`src/rtl/tick_scheduler.sv`:
```
// tick_scheduler: multi-channel timer scheduler sharing one decrementer.
// After each prescaler tick the channels are swept one per clock; each
// channel whose count expires emits a one-cycle ch_tick pulse.
//
// Ports:
//   clk, rst_n       clock, synchronous active-low reset
//   tick_in          one-cycle prescaler pulse that starts a sweep
//   cfg_we/cfg_ch    configuration write strobe and channel address
//   cfg_period       period in ticks for the addressed channel
//   cfg_mode         0 = one-shot, 1 = periodic
//   start/stop       per-channel arm / disarm pulses (stop wins)
//   overrun_clr      clears the sticky overrun flag
//   ch_tick          registered one-cycle event pulse per channel
//   busy             channel armed
//   sweeping         sweep in progress
//   overrun          sticky: tick_in arrived while sweeping
module tick_scheduler #(
    parameter int unsigned NUM_CH   = 4,
    parameter int unsigned PERIOD_W = 8,
    localparam int unsigned CH_W    = $clog2(NUM_CH)
) (
    input  logic                clk,
    input  logic                rst_n,
    input  logic                tick_in,
    input  logic                cfg_we,
    input  logic [CH_W-1:0]     cfg_ch,
    input  logic [PERIOD_W-1:0] cfg_period,
    input  logic                cfg_mode,
    input  logic [NUM_CH-1:0]   start,
    input  logic [NUM_CH-1:0]   stop,
    input  logic                overrun_clr,
    output logic [NUM_CH-1:0]   ch_tick,
    output logic [NUM_CH-1:0]   busy,
    output logic                sweeping,
    output logic                overrun
);

    typedef enum logic {
        IDLE  = 1'b0,
        SWEEP = 1'b1
    } state_t;

    state_t              state_q, state_d;
    logic [CH_W-1:0]     idx_q, idx_d;
    logic                sweeping_d;
    logic                overrun_d;
    logic [NUM_CH-1:0]   ch_tick_d;

    logic [PERIOD_W-1:0] period_q [NUM_CH];
    logic [PERIOD_W-1:0] period_d [NUM_CH];
    logic [PERIOD_W-1:0] count_q  [NUM_CH];
    logic [PERIOD_W-1:0] count_d  [NUM_CH];
    logic [NUM_CH-1:0]   mode_q, mode_d;
    logic [NUM_CH-1:0]   active_q, active_d;
    logic                svc;

    assign busy = active_q;

    // Next-state, channel update and registered-output computation
    always_comb begin
        state_d    = state_q;
        idx_d      = idx_q;
        sweeping_d = 1'b0;
        overrun_d  = overrun;
        ch_tick_d  = '0;
        period_d   = period_q;
        count_d    = count_q;
        mode_d     = mode_q;
        active_d   = active_q;
        svc        = (state_q == SWEEP);

        case (state_q)
            IDLE: begin
                if (tick_in) begin
                    state_d = SWEEP;
                    idx_d   = '0;
                end
            end
            SWEEP: begin
                if (idx_q == CH_W'(NUM_CH - 1)) begin
                    state_d = IDLE;
                    idx_d   = '0;
                end else begin
                    idx_d = idx_q + CH_W'(1);
                end
            end
            default: begin
                state_d = IDLE;
                idx_d   = '0;
            end
        endcase

        sweeping_d = (state_d == SWEEP);

        // A tick during a sweep is dropped; setting beats clearing
        if (overrun_clr) begin
            overrun_d = 1'b0;
        end
        if (svc && tick_in) begin
            overrun_d = 1'b1;
        end

        for (int i = 0; i < NUM_CH; i++) begin
            // Out-of-range cfg_ch matches no channel, so the write is dropped
            if (cfg_we && (cfg_ch == CH_W'(i))) begin
                period_d[i] = cfg_period;
                mode_d[i]   = cfg_mode;
            end

            // Shared decrementer services only the channel at idx
            if (svc && (idx_q == CH_W'(i)) && active_q[i]) begin
                if (count_q[i] == PERIOD_W'(1)) begin
                    ch_tick_d[i] = 1'b1;
                    if (mode_q[i]) begin
                        count_d[i] = period_q[i];
                    end else begin
                        active_d[i] = 1'b0;
                    end
                end else if (count_q[i] > PERIOD_W'(1)) begin
                    count_d[i] = count_q[i] - PERIOD_W'(1);
                end
            end

            // Client start/stop override any sweep update of this cycle
            if (start[i] && (period_q[i] != '0)) begin
                count_d[i]   = period_q[i];
                active_d[i]  = 1'b1;
                ch_tick_d[i] = 1'b0;
            end
            if (stop[i]) begin
                active_d[i]  = 1'b0;
                ch_tick_d[i] = 1'b0;
            end
        end
    end

    // State and output registers
    always_ff @(posedge clk) begin
        if (!rst_n) begin
            state_q  <= IDLE;
            idx_q    <= '0;
            sweeping <= 1'b0;
            overrun  <= 1'b0;
            ch_tick  <= '0;
            mode_q   <= '0;
            active_q <= '0;
            for (int i = 0; i < NUM_CH; i++) begin
                period_q[i] <= '0;
                count_q[i]  <= '0;
            end
        end else begin
            state_q  <= state_d;
            idx_q    <= idx_d;
            sweeping <= sweeping_d;
            overrun  <= overrun_d;
            ch_tick  <= ch_tick_d;
            mode_q   <= mode_d;
            active_q <= active_d;
            for (int i = 0; i < NUM_CH; i++) begin
                period_q[i] <= period_d[i];
                count_q[i]  <= count_d[i];
            end
        end
    end

endmodule

```
`config.mk`:
```
export PLATFORM = ihp-sg13g2
export DESIGN_NAME = tick_scheduler
export DESIGN_NICKNAME = d
export VERILOG_FILES = /design/src/rtl/tick_scheduler.sv
export SDC_FILE = /design/constraint.sdc
export NUM_CORES = 1
export LEC_CHECK = 0
export BUFFER_PORTS_ARGS = -buffer_cell sg13g2_buf_4
export CORE_ASPECT_RATIO = 1.2
export CORE_UTILIZATION = 45
export DETAILED_ROUTE_END_ITERATION = 10
export GPL_TIMING_DRIVEN = 0
export PLACE_DENSITY = 0.66
export SLEW_MARGIN = 25
export SYNTH_ARGS = -nofsm -noshare
export SYNTH_HDL_FRONTEND = slang
export SYNTH_SLANG_ARGS = --single-unit
```
`constraint.sdc`:
```
create_clock -name clk -period 1.8 [get_ports clk]
set_clock_uncertainty 0.2 [all_clocks]
set_input_delay 0.09 -clock clk [delete_from_list [all_inputs] [get_ports clk]]
set_output_delay 0.09 -clock clk [all_outputs]
set_load 0.02 [all_outputs]
```
# [Yosys cells after proc, flatten, opt, wreduce, memory -nomap -nowiden]
# Cells that the tools add are included.
[classes] addsub=5 magnitude_cmp=4 eq_ne=19 n_mux=48 bitwise_logic=6 n_reduce_logical=52
[op_table] op="two-way mux 8 bit" n=20
[op_table] op="equality test 8 x 1 -> 1 bit, second input constant" n=4
[op_table] op="> comparator 8 x 1 -> 1 bit, second input constant" n=4
[op_table] op="nonzero test 8 bit" n=4
[op_table] op="subtractor 8 x 1 -> 8 bit, second input constant" n=4
[op_table] op="two-way mux 1 bit" n=24
[op_table] op="AND reduction 3 bit" n=8
[op_table] op="nonzero test 2 bit" n=9
[op_table] op="logical AND 1 bit" n=17
[op_table] op="OR reduction 4 bit" n=4
[op_table] op="inequality test 3 x 2 -> 1 bit, second input constant" n=4
[op_table] op="nonzero test 3 bit" n=4
[op_table] op="equality test 2 bit, second input constant" n=4
[op_table] op="inequality test 2 x 1 -> 1 bit, second input constant" n=4
[op_table] op="OR reduction 2 bit" n=4
[op_table] op="NOT 1 bit" n=6
[op_table] op="equality test 2 x 1 -> 1 bit, second input constant" n=2
[op_table] op="logical NOT 2 bit" n=2
[op_table] op="two-way mux 2 bit" n=2
[op_table] op="case mux 2 bit (2 select lines)" n=1
[op_table] op="adder 2 x 1 -> 2 bit, second input constant" n=1
[op_table] op="inequality test 2 bit, second input constant" n=1
[op_table] op="case mux 1 bit (2 select lines)" n=1
[totals] ff_bits=80 in_bits=24 output_inout_bits=10 wordCells=157

# [Depth between registers and ports, before layout]
# Gate-level depths: netlist of run 1.
[depth] word_depth=5 ltp_mapped=8 ltp_nobuf=5

# [Worst setup path after synthesis of run 1]
# Ideal clock, no wire load.
[synth_timing] kind="register to register" start="register state_q" end="register count_q[30] (netlist bit)" setup_time_ns=0.129 arrival_ns=1.050 t_required_ns=1.471 path_slack_ns=0.421 path_stages_with_launch=8 n_path_buf=2 period_less_slack_ns=1.379 cell_sequence="dfrbpq_1 -> buf_16 -> nor2b_2 -> and3_1 -> buf_2 -> nand4_1 -> xor2_1 -> o21ai_1"
[synth_via] elab_chain_len=4
[synth_rtl] element="from (decl)" line="43" rtl="state_t state_q, state_d;"
[synth_rtl] element="from (signal assigned)" line="152" rtl="state_q <= state_d;"
[synth_rtl] element="logical AND 1 bit (2 in series)" line="111" rtl="if (svc && (idx_q == CH_W'(i)) && active_q[i]) begin"
[synth_rtl] element="nonzero test 2 bit (no line)"
[synth_rtl] element="AND reduction 3 bit (no line)"
[synth_rtl] element="to (signal, indexed assignment)" line="161" rtl="count_q[i] <= count_d[i];"
[synth_rtl] element="to (decl)" line="51" rtl="logic [PERIOD_W-1:0] count_q [NUM_CH];"
# No other way between the ends.
# A chain may end at the register's enable or synchronous reset.

# [Final worst setup path of run 1]
[layout_timing] start="input port cfg_we" end="register period_q[28] (netlist bit)"
[layout_via] elab_chain_len=1
[layout_rtl] element="from (decl)" line="25" rtl="input logic cfg_we,"
[layout_rtl] element="logical AND 1 bit" line="105" rtl="if (cfg_we && (cfg_ch == CH_W'(i))) begin"
[layout_rtl] element="to (signal, indexed assignment)" line="160" rtl="period_q[i] <= period_d[i];"
[layout_rtl] element="to (decl)" line="49" rtl="logic [PERIOD_W-1:0] period_q [NUM_CH];"
# No other way between the ends.

==> results of run 1 <==
repair_timing:
item,CTS,global route
endpoints found under the hold margin,72,0
hold buffers,29,0
gates resized for setup,0,2
endpoints found under the setup margin,0,1
logic make-up after synthesis:
group	Yosys count	share of synthesized area, %
other cells	1	0.0860
compound gates	119	14.3
mux	20	4.30
xor+xnor	9	1.55
flops	80	46.5
buf+inv	53	6.67
simple gates	234	26.7
area by class of cell:
type,instances,area (µm²)
tie,80,581
clock buffer,17,749
buffer,33,448
inverter,20,114
multi-input combinational,382,3950
fill,977,7460
sequential,80,3920
timing repair buffer,83,1110
metal layers:
layer	vias up	GRT usage, %	part of all wire (%)
Metal4	0	0	3.2
Metal1	2167	-	-
Metal5	-	0	0
Metal2	1916	22.2	56
Metal3	110	11.7	41
placed cells by master, fill, tap and decap left out, types with 9 or more instances in the layout:
master	count
a21oi_1	52
a21o_1	9
nor3_1	15
nor4_1	14
nand3_1	31
nor2_1	17
inv_1	19
nand2b_1	31
buf_8	9
a22oi_1	12
buf_4	36
dlygate4sd3_1	29
dfrbpq_1	80
nand4_1	9
nand2_1	47
tiehi	80
mux2_1	20
buf_16	17
o21ai_1	33
buf_2	12
and2_1	22
a221oi_1	10
buf_1	30
worst max-delay path by stage:
stage          slack (ns)           end
2_1_floorplan        0.42   count_q[30]
3_3_place_gp         0.37   count_q[21]
3_5_place_dp         0.25   count_q[22]
4_1_cts              0.09  period_q[28]
5_1_grt              0.06  period_q[28]
6_report             0.12  period_q[28]
power by group:
group	switching, mW	total, mW	internal (mW)
Sequential	0.0571	2.57	2.52
Combinational	0.317	0.600	0.284
Clock	0.566	1.89	1.33
state kept, by name (all words and copies together) (netlist names):
signal,count
period_q,32
state_q,1
overrun,1
idx_q,2
busy,4
ch_tick,4
mode_q,4
count_q,32
through the flow:
step,hold slack [ns],std cells,worst slack (ns),area [µm²],total power [mW]
CTS,0.0144,695,0.0907,10900,5.09
detailed placement,0.0859,649,0.255,9640,3.14
global route,0.0326,695,0.0610,10900,5.23
floorplan,-0.00424,595,0.421,9010,2.98
global placement,0.0861,628,0.367,9490,3.11
finish,0.0235,695,0.122,10900,5.07
worst max-delay path, cell delays in order:
cell and delay (ns):
dlygate4sd3_1 0.35, buf_4 0.09, inv_1 0.05, nor3_2 0.17
buf_2 0.16, buf_1 0.11, buf_2 0.13, nand2_1 0.07
a21oi_1 0.07, dlygate4sd3_1 0.37
==> metrics.md, run 1 <==
| Metric | Value |
|---|---|
| Status | `complete, but fails checks` |
| Failing checks | `max-fanout violations` |
| Largest net degree at the start of global routing | `17` |
| Fmax | `0.596 GHz` |
| Worst Tran Pin Value | `0.318 ns` |
| First-pass DRT Iterations | `4` |
| Yosys top cell by area | `dfrbpq_1` |
| H-tree depth | `4` |
| DPL Wire Length | `12600 µm` |
| CTS tree | `done` |
| Max Transition Viols Final | `0` |
| RR Startpoint | `count_q[17]` |
| Post-route DRC | `0` |
| Crit Path Max Fanout | `8` |
| Final nets | `721` |
| Vias/cell | `6.03` |
| Wire length per cell after detailed routing | `24.7 µm` |
| Most used DFF post-synth | `dfrbpq_1` |
| Post-synthesis register bit count | `80` |
| Max-fanout violation count | `1` |
| Num tapcells | `0` |
| DIE HEIGHT | `185 µm` |
| Clk buf depth | `2` |
| Top cells by count, synth | `dfrbpq_1 (80), a21oi_1 (52), nand2_1 (47)` |
| Initial antenna violation count | `0` |
| Root Buffer | `buf_8` |
| Final setup vio count | `0` |
| CTS clk-pin slew, worst paths | `0.03 ns` |
| Worst Hold Launch | `cfg_ch[1]` |
| Max Cap Viol | `0` |
| Rows | `39` |
| Final core occ | `59.3%` |
| Core box area | `0.0183 mm²` |
| Cell variety after synth | `42` |
| Crit path from | `cfg_we` |
| Post-CTS setup buffer count | `0` |
| Die X-Extent | `160 µm` |
| Metal4 WL | `542 µm` |
| Pwr dens | `466 mW/mm²` |
| Worst setup EP type | `flip-flop` |
| Post-synthesis cell area | `0.00844 mm²` |
| Setup TNS | `0 ns` |
| Final Cycle Share | `93.2%` |
| Synth Warn # | `1` |
| Area contributors post-synth | `dfrbpq_1 (46%), a21oi_1 (5.6%), mux2_1 (4.3%)` |
| Post-Syn Area per Cell | `16.3 µm²` |
| Final Hold Viols | `0` |
| Metal2 wire length | `9560 µm` |
| Max-slew headroom | `87.3%` |
| Total global routing overflow | `0` |
| Min Tclk post-route | `1.68 ns` |
| Unrepaired setup endpoints after global routing | `no` |
| DR iter-0 viols | `254` |
| Required time of the critical path | `1.78 ns` |
| Hold Path Sink | `mode_q[2]` |
| Worst setup SP type | `primary input` |
| Final ANT Viol Nets | `0` |
| TritonCTS buffer count | `17` |
| First-pass GRT wire length | `27400 µm` |
| Clock sink count | `80` |
| Reg2Reg Depth | `6` |
| Hold Path Class | `in -> reg` |
| Share of cells above drive strength 1 | `14.5%` |
| Gr usage total | `8.14%` |
| DR vias | `4193` |
| Synthesis-to-finish area growth | `28.8%` |
| Yosys top cell area share | `46.5%` |
| WHS Path Cells | `5` |
| Worst VDD drop | `7260 µV` |
| R2r setup slk | `0.20 ns` |
| Initial core utilization | `46.0%` |
| Synthesized instance count | `516` |
| Leak | `540 nW` |
| Seq/Total Area, Yosys | `46.5%` |
| Routability congestion estimate | `0.494` |
| Vias in the first global route | `4225` |
| Critical path class | `in -> reg` |
| Most common cell in the netlist | `dfrbpq_1` |
| Die ar. | `0.0296 mm²` |
| Io pins | `34` |
| Crit path arrival time | `1.66 ns` |
| Metal3 Wirelength | `7070 µm` |
| Worst-skew pair later-pin latency | `0.30 ns` |
| Reg-to-Reg End | `busy[1]` |
| Number of diodes | `0` |
| Final wirelength | `17200 µm` |
| IO buf count | `33` |
Power figures use the tool's default switching activity.
==> run 2, diff against run 1 <==
--- a/config.mk
+++ b/config.mk
@@ -10,6 +10,7 @@
 export CORE_UTILIZATION = 45
 export DETAILED_ROUTE_END_ITERATION = 10
 export GPL_TIMING_DRIVEN = 0
+export HOLD_SLACK_MARGIN = 0.12
 export PLACE_DENSITY = 0.66
 export SLEW_MARGIN = 25
 export SYNTH_ARGS = -nofsm -noshare
==> metrics.md, run 2 (same netlist as run 1, synthesis figures left out) <==
| Metric | Value |
|---|---|
| Status | `complete, but fails checks (unchanged)` |
| Failing checks | `max-fanout violations (unchanged)` |
| Num tapcells | `0 (unchanged)` |
| CTS tree | `done (unchanged)` |
| Total global routing overflow | `0 (unchanged)` |
| Hold Path Class | `reg -> reg (was in -> reg)` |
| DR vias | `4283 (was 4193)` |
| Share of cells above drive strength 1 | `14.1% (was 14.5%)` |
| Worst VDD drop | `7270 µV (was 7260 µV)` |
| Crit path arrival time | `1.71 ns (was 1.66 ns)` |
| Vias/cell | `6.06 (was 6.03)` |
| Required time of the critical path | `1.78 ns (about the same)` |
| Clk buf depth | `2 (unchanged)` |
| Power share of the clock group | `37.3% (was 37.4%)` |
| Unrepaired setup endpoints after global routing | `no (unchanged)` |
| Vias in the first global route | `4289 (was 4225)` |
| Area of the multi-input gates | `0.00395 mm² (unchanged)` |
| Setup TNS | `0 ns (unchanged)` |
| DR iter-0 viols | `250 (was 254)` |
| Worst setup SP type | `primary input (unchanged)` |
| Int Pwr | `4.14 mW (was 4.13 mW)` |
| Final worst setup slack | `0.0642 ns (was 0.122 ns)` |
| Gr usage total | `8.25% (was 8.14%)` |
| Pre-CTS setup slack | `0.255 ns (unchanged)` |
| Most frequent cells in the layout | `dfrbpq_1 (80), tiehi (80), a21oi_1 (52) (unchanged)` |
| Total power | `5.08 mW (was 5.07 mW)` |
| Max Transition Viols Final | `0 (unchanged)` |
| Synthesis-to-finish area growth | `31.1% (was 28.8%)` |
| Min Tclk post-route | `1.74 ns (was 1.68 ns)` |
| Worst-skew pair later-pin latency | `0.30 ns (about the same)` |
| Worst Tran Pin Value | `0.319 ns (was 0.318 ns)` |
| Metal2 wire length | `9580 µm (was 9560 µm)` |
| Post-route DRC | `0 (unchanged)` |
| Metal4 Resource Use GR | `0% (unchanged)` |
| Clock sink count | `80 (unchanged)` |
| Root Buffer | `buf_8 (unchanged)` |
| DPL Wire Length | `12600 µm (unchanged)` |
| Top flop regs | `count_q: 32 flops, period_q: 32 flops (unchanged)` |
| Metal2 Use GR | `22.6% (was 22.2%)` |
| Final nets | `733 (was 721)` |
| Initial antenna violation count | `0 (unchanged)` |
| Die ar. | `0.0296 mm² (unchanged)` |
| Core box area | `0.0183 mm² (unchanged)` |
| CTS clk-pin slew, worst paths | `0.03 ns (about the same)` |
| Sw Ratio | `18.6% (was 18.5%)` |
| Die X-Extent | `160 µm (unchanged)` |
| Pwr dens | `459 mW/mm² (was 466 mW/mm²)` |
| Max-fanout violation count | `1 (unchanged)` |
| Metal3 Wirelength | `7130 µm (was 7070 µm)` |
| Gr busiest metal | `Metal2 (unchanged)` |
| R2r setup slk | `0.14 ns (was 0.20 ns)` |
| Io pins | `34 (unchanged)` |
| Wire length per cell after detailed routing | `24.5 µm (was 24.7 µm)` |
| WHS Path Cells | `2 (was 5)` |
| First-pass GRT wire length | `27900 µm (was 27400 µm)` |
| DIE HEIGHT | `185 µm (unchanged)` |
| Post-CTS setup buffer count | `0 (unchanged)` |
| H-tree depth | `4 (unchanged)` |
| Final Cycle Share | `96.4% (was 93.2%)` |
| IO buf count | `33 (unchanged)` |
| Initial core utilization | `46.0% (unchanged)` |
| Critical path class | `in -> reg (unchanged)` |
| Routability congestion estimate | `0.494 (unchanged)` |
| TritonCTS buffer count | `17 (unchanged)` |
| Reg2Reg Depth | `7 (was 6)` |
| Final Hold Viols | `0 (unchanged)` |
| Metal4 WL | `609 µm (was 542 µm)` |
| NetSw | `0.942 mW (was 0.940 mW)` |
| Crit Path Max Fanout | `8 (unchanged)` |
| Fillers | `970 (was 977)` |
| Metal3 Resource Use GR | `11.8% (was 11.7%)` |
| Rows | `39 (unchanged)` |
| Worst setup EP type | `flip-flop (unchanged)` |
| Fmax | `0.576 GHz (was 0.596 GHz)` |
| Max-slew headroom | `87.3% (about the same)` |
| Sequential Power Share | `50.7% (was 50.8%)` |
| Leak | `531 nW (was 540 nW)` |
| Register area | `0.00392 mm² (unchanged)` |
| Number of diodes | `0 (unchanged)` |
| Comb pwr share | `12.0% (was 11.8%)` |
| Max Cap Viol | `0 (unchanged)` |
| Largest net degree at the start of global routing | `17 (unchanged)` |
| Final wirelength | `17300 µm (was 17200 µm)` |
| Final ANT Viol Nets | `0 (unchanged)` |
| First-pass DRT Iterations | `4 (unchanged)` |
| Final setup vio count | `0 (unchanged)` |
## run 2: timing repair
item | CTS | global route
gates resized for setup | 0 | 1
endpoints found under the setup margin | 0 | 2
hold buffers | 41 | 0
hold endpoints to repair | 78 | 0
## run 2: power groups by stage
stage               sequential, mW  clock, mW  combinational [mW]
floorplan                     2.58          0               0.403
CTS                           2.57       1.93               0.601
detailed placement            2.59          0               0.548
global route                  2.58       1.99               0.671
finish                        2.57       1.90               0.611
global placement              2.59          0               0.524
## run 2: critical path, stage by stage
cell	delay [ns]
buf_4	0.07
inv_1	0.05
nor3_2	0.13
dlygate4sd3_1	0.44
buf_2	0.13
buf_1	0.11
buf_1	0.16
nand2_1	0.08
a21oi_1	0.07
dlygate4sd3_1	0.38
## run 2: final cells by class
type	instances	area share, %
flip-flops and latches	80	35.4
multi-input cells	382	35.7
clock buffers	17	6.77
inverters	20	1.03
plain buffers	33	4.05
tie cells	80	5.25
repair buffers	95	11.8
## run 2: stage by stage
step	cells	area (µm²)	utilization [%]	hold slack, ns
after floorplan	595	9010	-	-0.00424
after global placement	628	9490	51.8	0.0861
after detailed placement	649	9640	52.6	0.0859
after CTS	707	11100	60.3	0.122
after global routing	707	11100	60.4	0.135
final	707	11100	60.4	0.117
## run 2: layer usage
layer   share of wire, %  up-vias
Metal1                 -     2192
Metal2                55     1979
Metal3                41      112
Metal4               3.5        0
Metal5                 0        -
## run 2: worst paths after layout
kind,start,end
worst min register to register,period_q[6],count_q[6]
worst max-delay path,cfg_we,period_q[27]
worst min-delay path,period_q[6],count_q[6]
worst max register to register,count_q[3],busy[3]
==> run 3, diff against run 2 <==
--- a/config.mk
+++ b/config.mk
@@ -5,13 +5,14 @@
 export SDC_FILE = /design/constraint.sdc
 export NUM_CORES = 1
 export LEC_CHECK = 0
+export ABC_AREA = 1
 export BUFFER_PORTS_ARGS = -buffer_cell sg13g2_buf_4
 export CORE_ASPECT_RATIO = 1.2
 export CORE_UTILIZATION = 45
 export DETAILED_ROUTE_END_ITERATION = 10
 export GPL_TIMING_DRIVEN = 0
 export HOLD_SLACK_MARGIN = 0.12
-export PLACE_DENSITY = 0.66
+export PLACE_DENSITY = 0.65
 export SLEW_MARGIN = 25
 export SYNTH_ARGS = -nofsm -noshare
 export SYNTH_HDL_FRONTEND = slang
==> metrics.md, run 3 <==
| Metric | Value |
|---|---|
| Routability congestion estimate | `0.507 (was 0.494)` |
| Yosys top cell area share | `45.2% (was 46.5%)` |
| Die ar. | `0.0303 mm² (was 0.0296 mm²)` |
| Final Cell Area | `0.0114 mm² (was 0.0111 mm²)` |
| Clock sink count | `80 (unchanged)` |
| Max Cap Viol | `0 (unchanged)` |
| Final nets | `873 (was 733)` |
| Post-CTS setup buffer count | `0 (unchanged)` |
| Top flop regs | `count_q: 32 flops, period_q: 32 flops (unchanged)` |
| Metal3 Wirelength | `6630 µm (was 7130 µm)` |
| Wire length per cell after detailed routing | `19.3 µm (was 24.5 µm)` |
| Setup TNS | `0 ns (unchanged)` |
| Post-synthesis register bit count | `80 (unchanged)` |
| Crit Path Max Fanout | `8 (unchanged)` |
| Core box area | `0.0186 mm² (was 0.0183 mm²)` |
| CTS tree | `done (unchanged)` |
| Fmax | `0.587 GHz (was 0.576 GHz)` |
| Synth Warn # | `1 (unchanged)` |
| Synthesis-to-finish area growth | `31.2% (was 31.1%)` |
| Total global routing overflow | `0 (unchanged)` |
| Num tapcells | `0 (unchanged)` |
| Vias in the first global route | `4585 (was 4289)` |
| First-pass GRT wire length | `27200 µm (was 27900 µm)` |
| Number of diodes | `0 (unchanged)` |
| Largest net degree at the start of global routing | `17 (unchanged)` |
| Synthesized instance count | `650 (was 516)` |
| Critical path class | `in -> reg (unchanged)` |
| Final Cycle Share | `94.7% (was 96.4%)` |
| Hold Path Sink | `mode_q[2] (was count_q[6])` |
| Status | `complete, but fails checks (unchanged)` |
| Post-synthesis cell area | `0.00867 mm² (was 0.00844 mm²)` |
| First-pass DRT Iterations | `4 (unchanged)` |
| Post-Syn Area per Cell | `13.3 µm² (was 16.3 µm²)` |
| Top Metal Used | `Metal4 (unchanged)` |
| DR vias | `4454 (was 4283)` |
| Final wirelength | `16300 µm (was 17300 µm)` |
| Fillers | `1022 (was 970)` |
| Initial core utilization | `46.6% (was 46.0%)` |
| Pwr dens | `481 mW/mm² (was 459 mW/mm²)` |
| Hold Path Class | `reg -> reg (unchanged)` |
| Cell variety after synth | `28 (was 42)` |
| CTS clk-pin slew, worst paths | `0.03 ns (about the same)` |
| Max-slew headroom | `87.2% (was 87.3%)` |
| Root Buffer | `buf_8 (unchanged)` |
| DP Area | `0.00989 mm² (was 0.00964 mm²)` |
| R2r setup slk | `0.15 ns (was 0.14 ns)` |
| Yosys top cell by area | `dfrbpq_1 (unchanged)` |
| Register area | `0.00392 mm² (unchanged)` |
| Final Hold Viols | `0 (unchanged)` |
| DIE HEIGHT | `187 µm (was 185 µm)` |
| DPL Wire Length | `12600 µm (about the same)` |
| Area of the multi-input gates | `0.00399 mm² (was 0.00395 mm²)` |
| Failing checks | `max-fanout violations (unchanged)` |
| Share of cells above drive strength 1 | `13.1% (was 14.1%)` |
| Clk buf depth | `2 (unchanged)` |
| Unrepaired setup endpoints after global routing | `no (unchanged)` |
| Worst setup SP type | `primary input (unchanged)` |
| Vias/cell | `5.26 (was 6.06)` |
| RR Startpoint | `period_q[11] (was count_q[3])` |
| Most used DFF post-synth | `dfrbpq_1 (unchanged)` |
| Worst setup EP type | `flip-flop (unchanged)` |
| Final setup vio count | `0 (unchanged)` |
| IO buf count | `32 (was 33)` |
| Reg2Reg Depth | `10 (was 7)` |
| Worst VDD drop | `12200 µV (was 7270 µV)` |
| TritonCTS buffer count | `17 (unchanged)` |
| Area contributors post-synth | `dfrbpq_1 (45%), nand2_1 (11%), nor2_1 (6.7%) (was dfrbpq_1 (46%), a21oi_1 (5.6%), mux2_1 (4.3%))` |
| Worst-skew pair later-pin latency | `0.31 ns (was 0.30 ns)` |
| Seq/Total Area, Yosys | `45.2% (was 46.5%)` |
| DR iter-0 viols | `212 (was 250)` |
| Reg-to-Reg End | `busy[2] (was busy[3])` |
| Post-route DRC | `0 (unchanged)` |
| Io pins | `34 (unchanged)` |
| Leak | `522 nW (was 531 nW)` |
| Most frequent cells in the layout | `nand2_1 (133), nor2_1 (80), dfrbpq_1 (80), tiehi (80), inv_1 (79) (was dfrbpq_1 (80), tiehi (80), a21oi_1 (52))` |
| Worst Tran Pin Value | `0.322 ns (was 0.319 ns)` |
| H-tree depth | `4 (unchanged)` |
| Most common cell in the netlist | `nand2_1 (was dfrbpq_1)` |
| Max Transition Viols Final | `0 (unchanged)` |
| Final ANT Viol Nets | `0 (unchanged)` |
| Die X-Extent | `162 µm (was 160 µm)` |
| Top cells by count, synth | `nand2_1 (133), dfrbpq_1 (80), nor2_1 (80) (was dfrbpq_1 (80), a21oi_1 (52), nand2_1 (47))` |
| Crit path arrival time | `1.69 ns (was 1.71 ns)` |
| Max-fanout violation count | `1 (unchanged)` |
| Rows | `39 (unchanged)` |
| Min Tclk post-route | `1.70 ns (was 1.74 ns)` |
| Required time of the critical path | `1.79 ns (was 1.78 ns)` |
| Commonest non-fill, non-tap cell in the layout | `nand2_1` |
| Worst Hold Launch | `mode_q[2] (was period_q[6])` |
| Gr usage total | `7.79% (was 8.25%)` |
| Metal4 WL | `578 µm (was 609 µm)` |
| WHS Path Cells | `2 (unchanged)` |
| Metal2 wire length | `9140 µm (was 9580 µm)` |
| Initial antenna violation count | `0 (unchanged)` |
run 3: cell count changes after synthesis, sizes merged, moves of 12 or more:
cell    previous run  this run
nor4              20         1
o21ai             33        59
nand2b            32        12
nand2             50       144
inv               20        84
and2              22         3
nor2              19       105
a22oi             12         0
mux2              20         0
run 3: how the worst max path moves through the flow:
stage,cells after the start,from,to
floorplan,8,state_q,count_q[28]
global placement,9,state_q,count_q[6]
detailed placement,10,idx_q[1],count_q[6]
CTS,10,idx_q[1],count_q[6]
global route,11,cfg_ch[1],period_q[18]
finish,9,cfg_ch[0],period_q[3]
run 3: stage by stage:
stage | instances | utilization (%) | power [mW] | hold WS (ns) | setup WS, ns
global route | 847 | 61.1 | 5.72 | 0.128 | 0.0184
CTS | 847 | 61.0 | 5.51 | 0.120 | 0.0234
finish | 847 | 61.1 | 5.47 | 0.119 | 0.0957
detailed placement | 786 | 53.1 | 3.53 | 0.0300 | 0.0438
floorplan | 729 | - | 3.33 | -0.0519 | 0.504
global placement | 761 | 52.2 | 3.50 | 0.0309 | 0.264
run 3: worst max-delay path, stage by stage:
cell and delay [ns]:
dlygate4sd3_1 0.35, buf_4 0.09, and3_1 0.12, buf_1 0.09
buf_1 0.17, buf_1 0.13, buf_1 0.17, a21oi_1 0.09
dlygate4sd3_1 0.39
run 3: power by group:
| part | switching, mW | internal, mW |
|---|---|---|
| logic | 0.515 | 0.399 |
| registers | 0.0759 | 2.59 |
| clock network | 0.558 | 1.33 |
run 3: final cells by class:
| class | instances | area share [%] |
|---|---|---|
| Buffer | 25 | 2.55 |
| Multi-Input combinational cell | 460 | 35.1 |
| Tie cell | 80 | 5.10 |
| Inverter | 84 | 4.16 |
| Sequential cell | 80 | 34.5 |
| Timing Repair Buffer | 101 | 12.1 |
| Clock buffer | 17 | 6.59 |
run 3: cell families (layout without fill, tap and decap cells):
| family | count (synthesis) | in the layout | share of synthesized area, % |
|---|---|---|---|
| AND/OR/NAND/NOR | 345 | 345 | 33.2 |
| buffers and inverters | 109 | 227 | 8.81 |
| flip-flops | 80 | 80 | 45.2 |
| AO/OA/AOI/OAI | 106 | 106 | 11.2 |
| XOR/XNOR | 9 | 9 | 1.51 |
| other | 1 | 80 | 0.0837 |
run 3: per-layer routing:
metal / vias up / track usage (%)
Metal1: 2451 / -
Metal2: 1909 / 20.7
Metal3: 94 / 11.4
Metal4: 0 / 0.351
Metal5: - / 0
run 3: what timing repair did:
action / CTS / global route
resized for setup: 0 / 4
setup endpoints to repair: 0 / 12
hold buffers: 44 / 0
endpoints found under the hold margin: 63 / 0
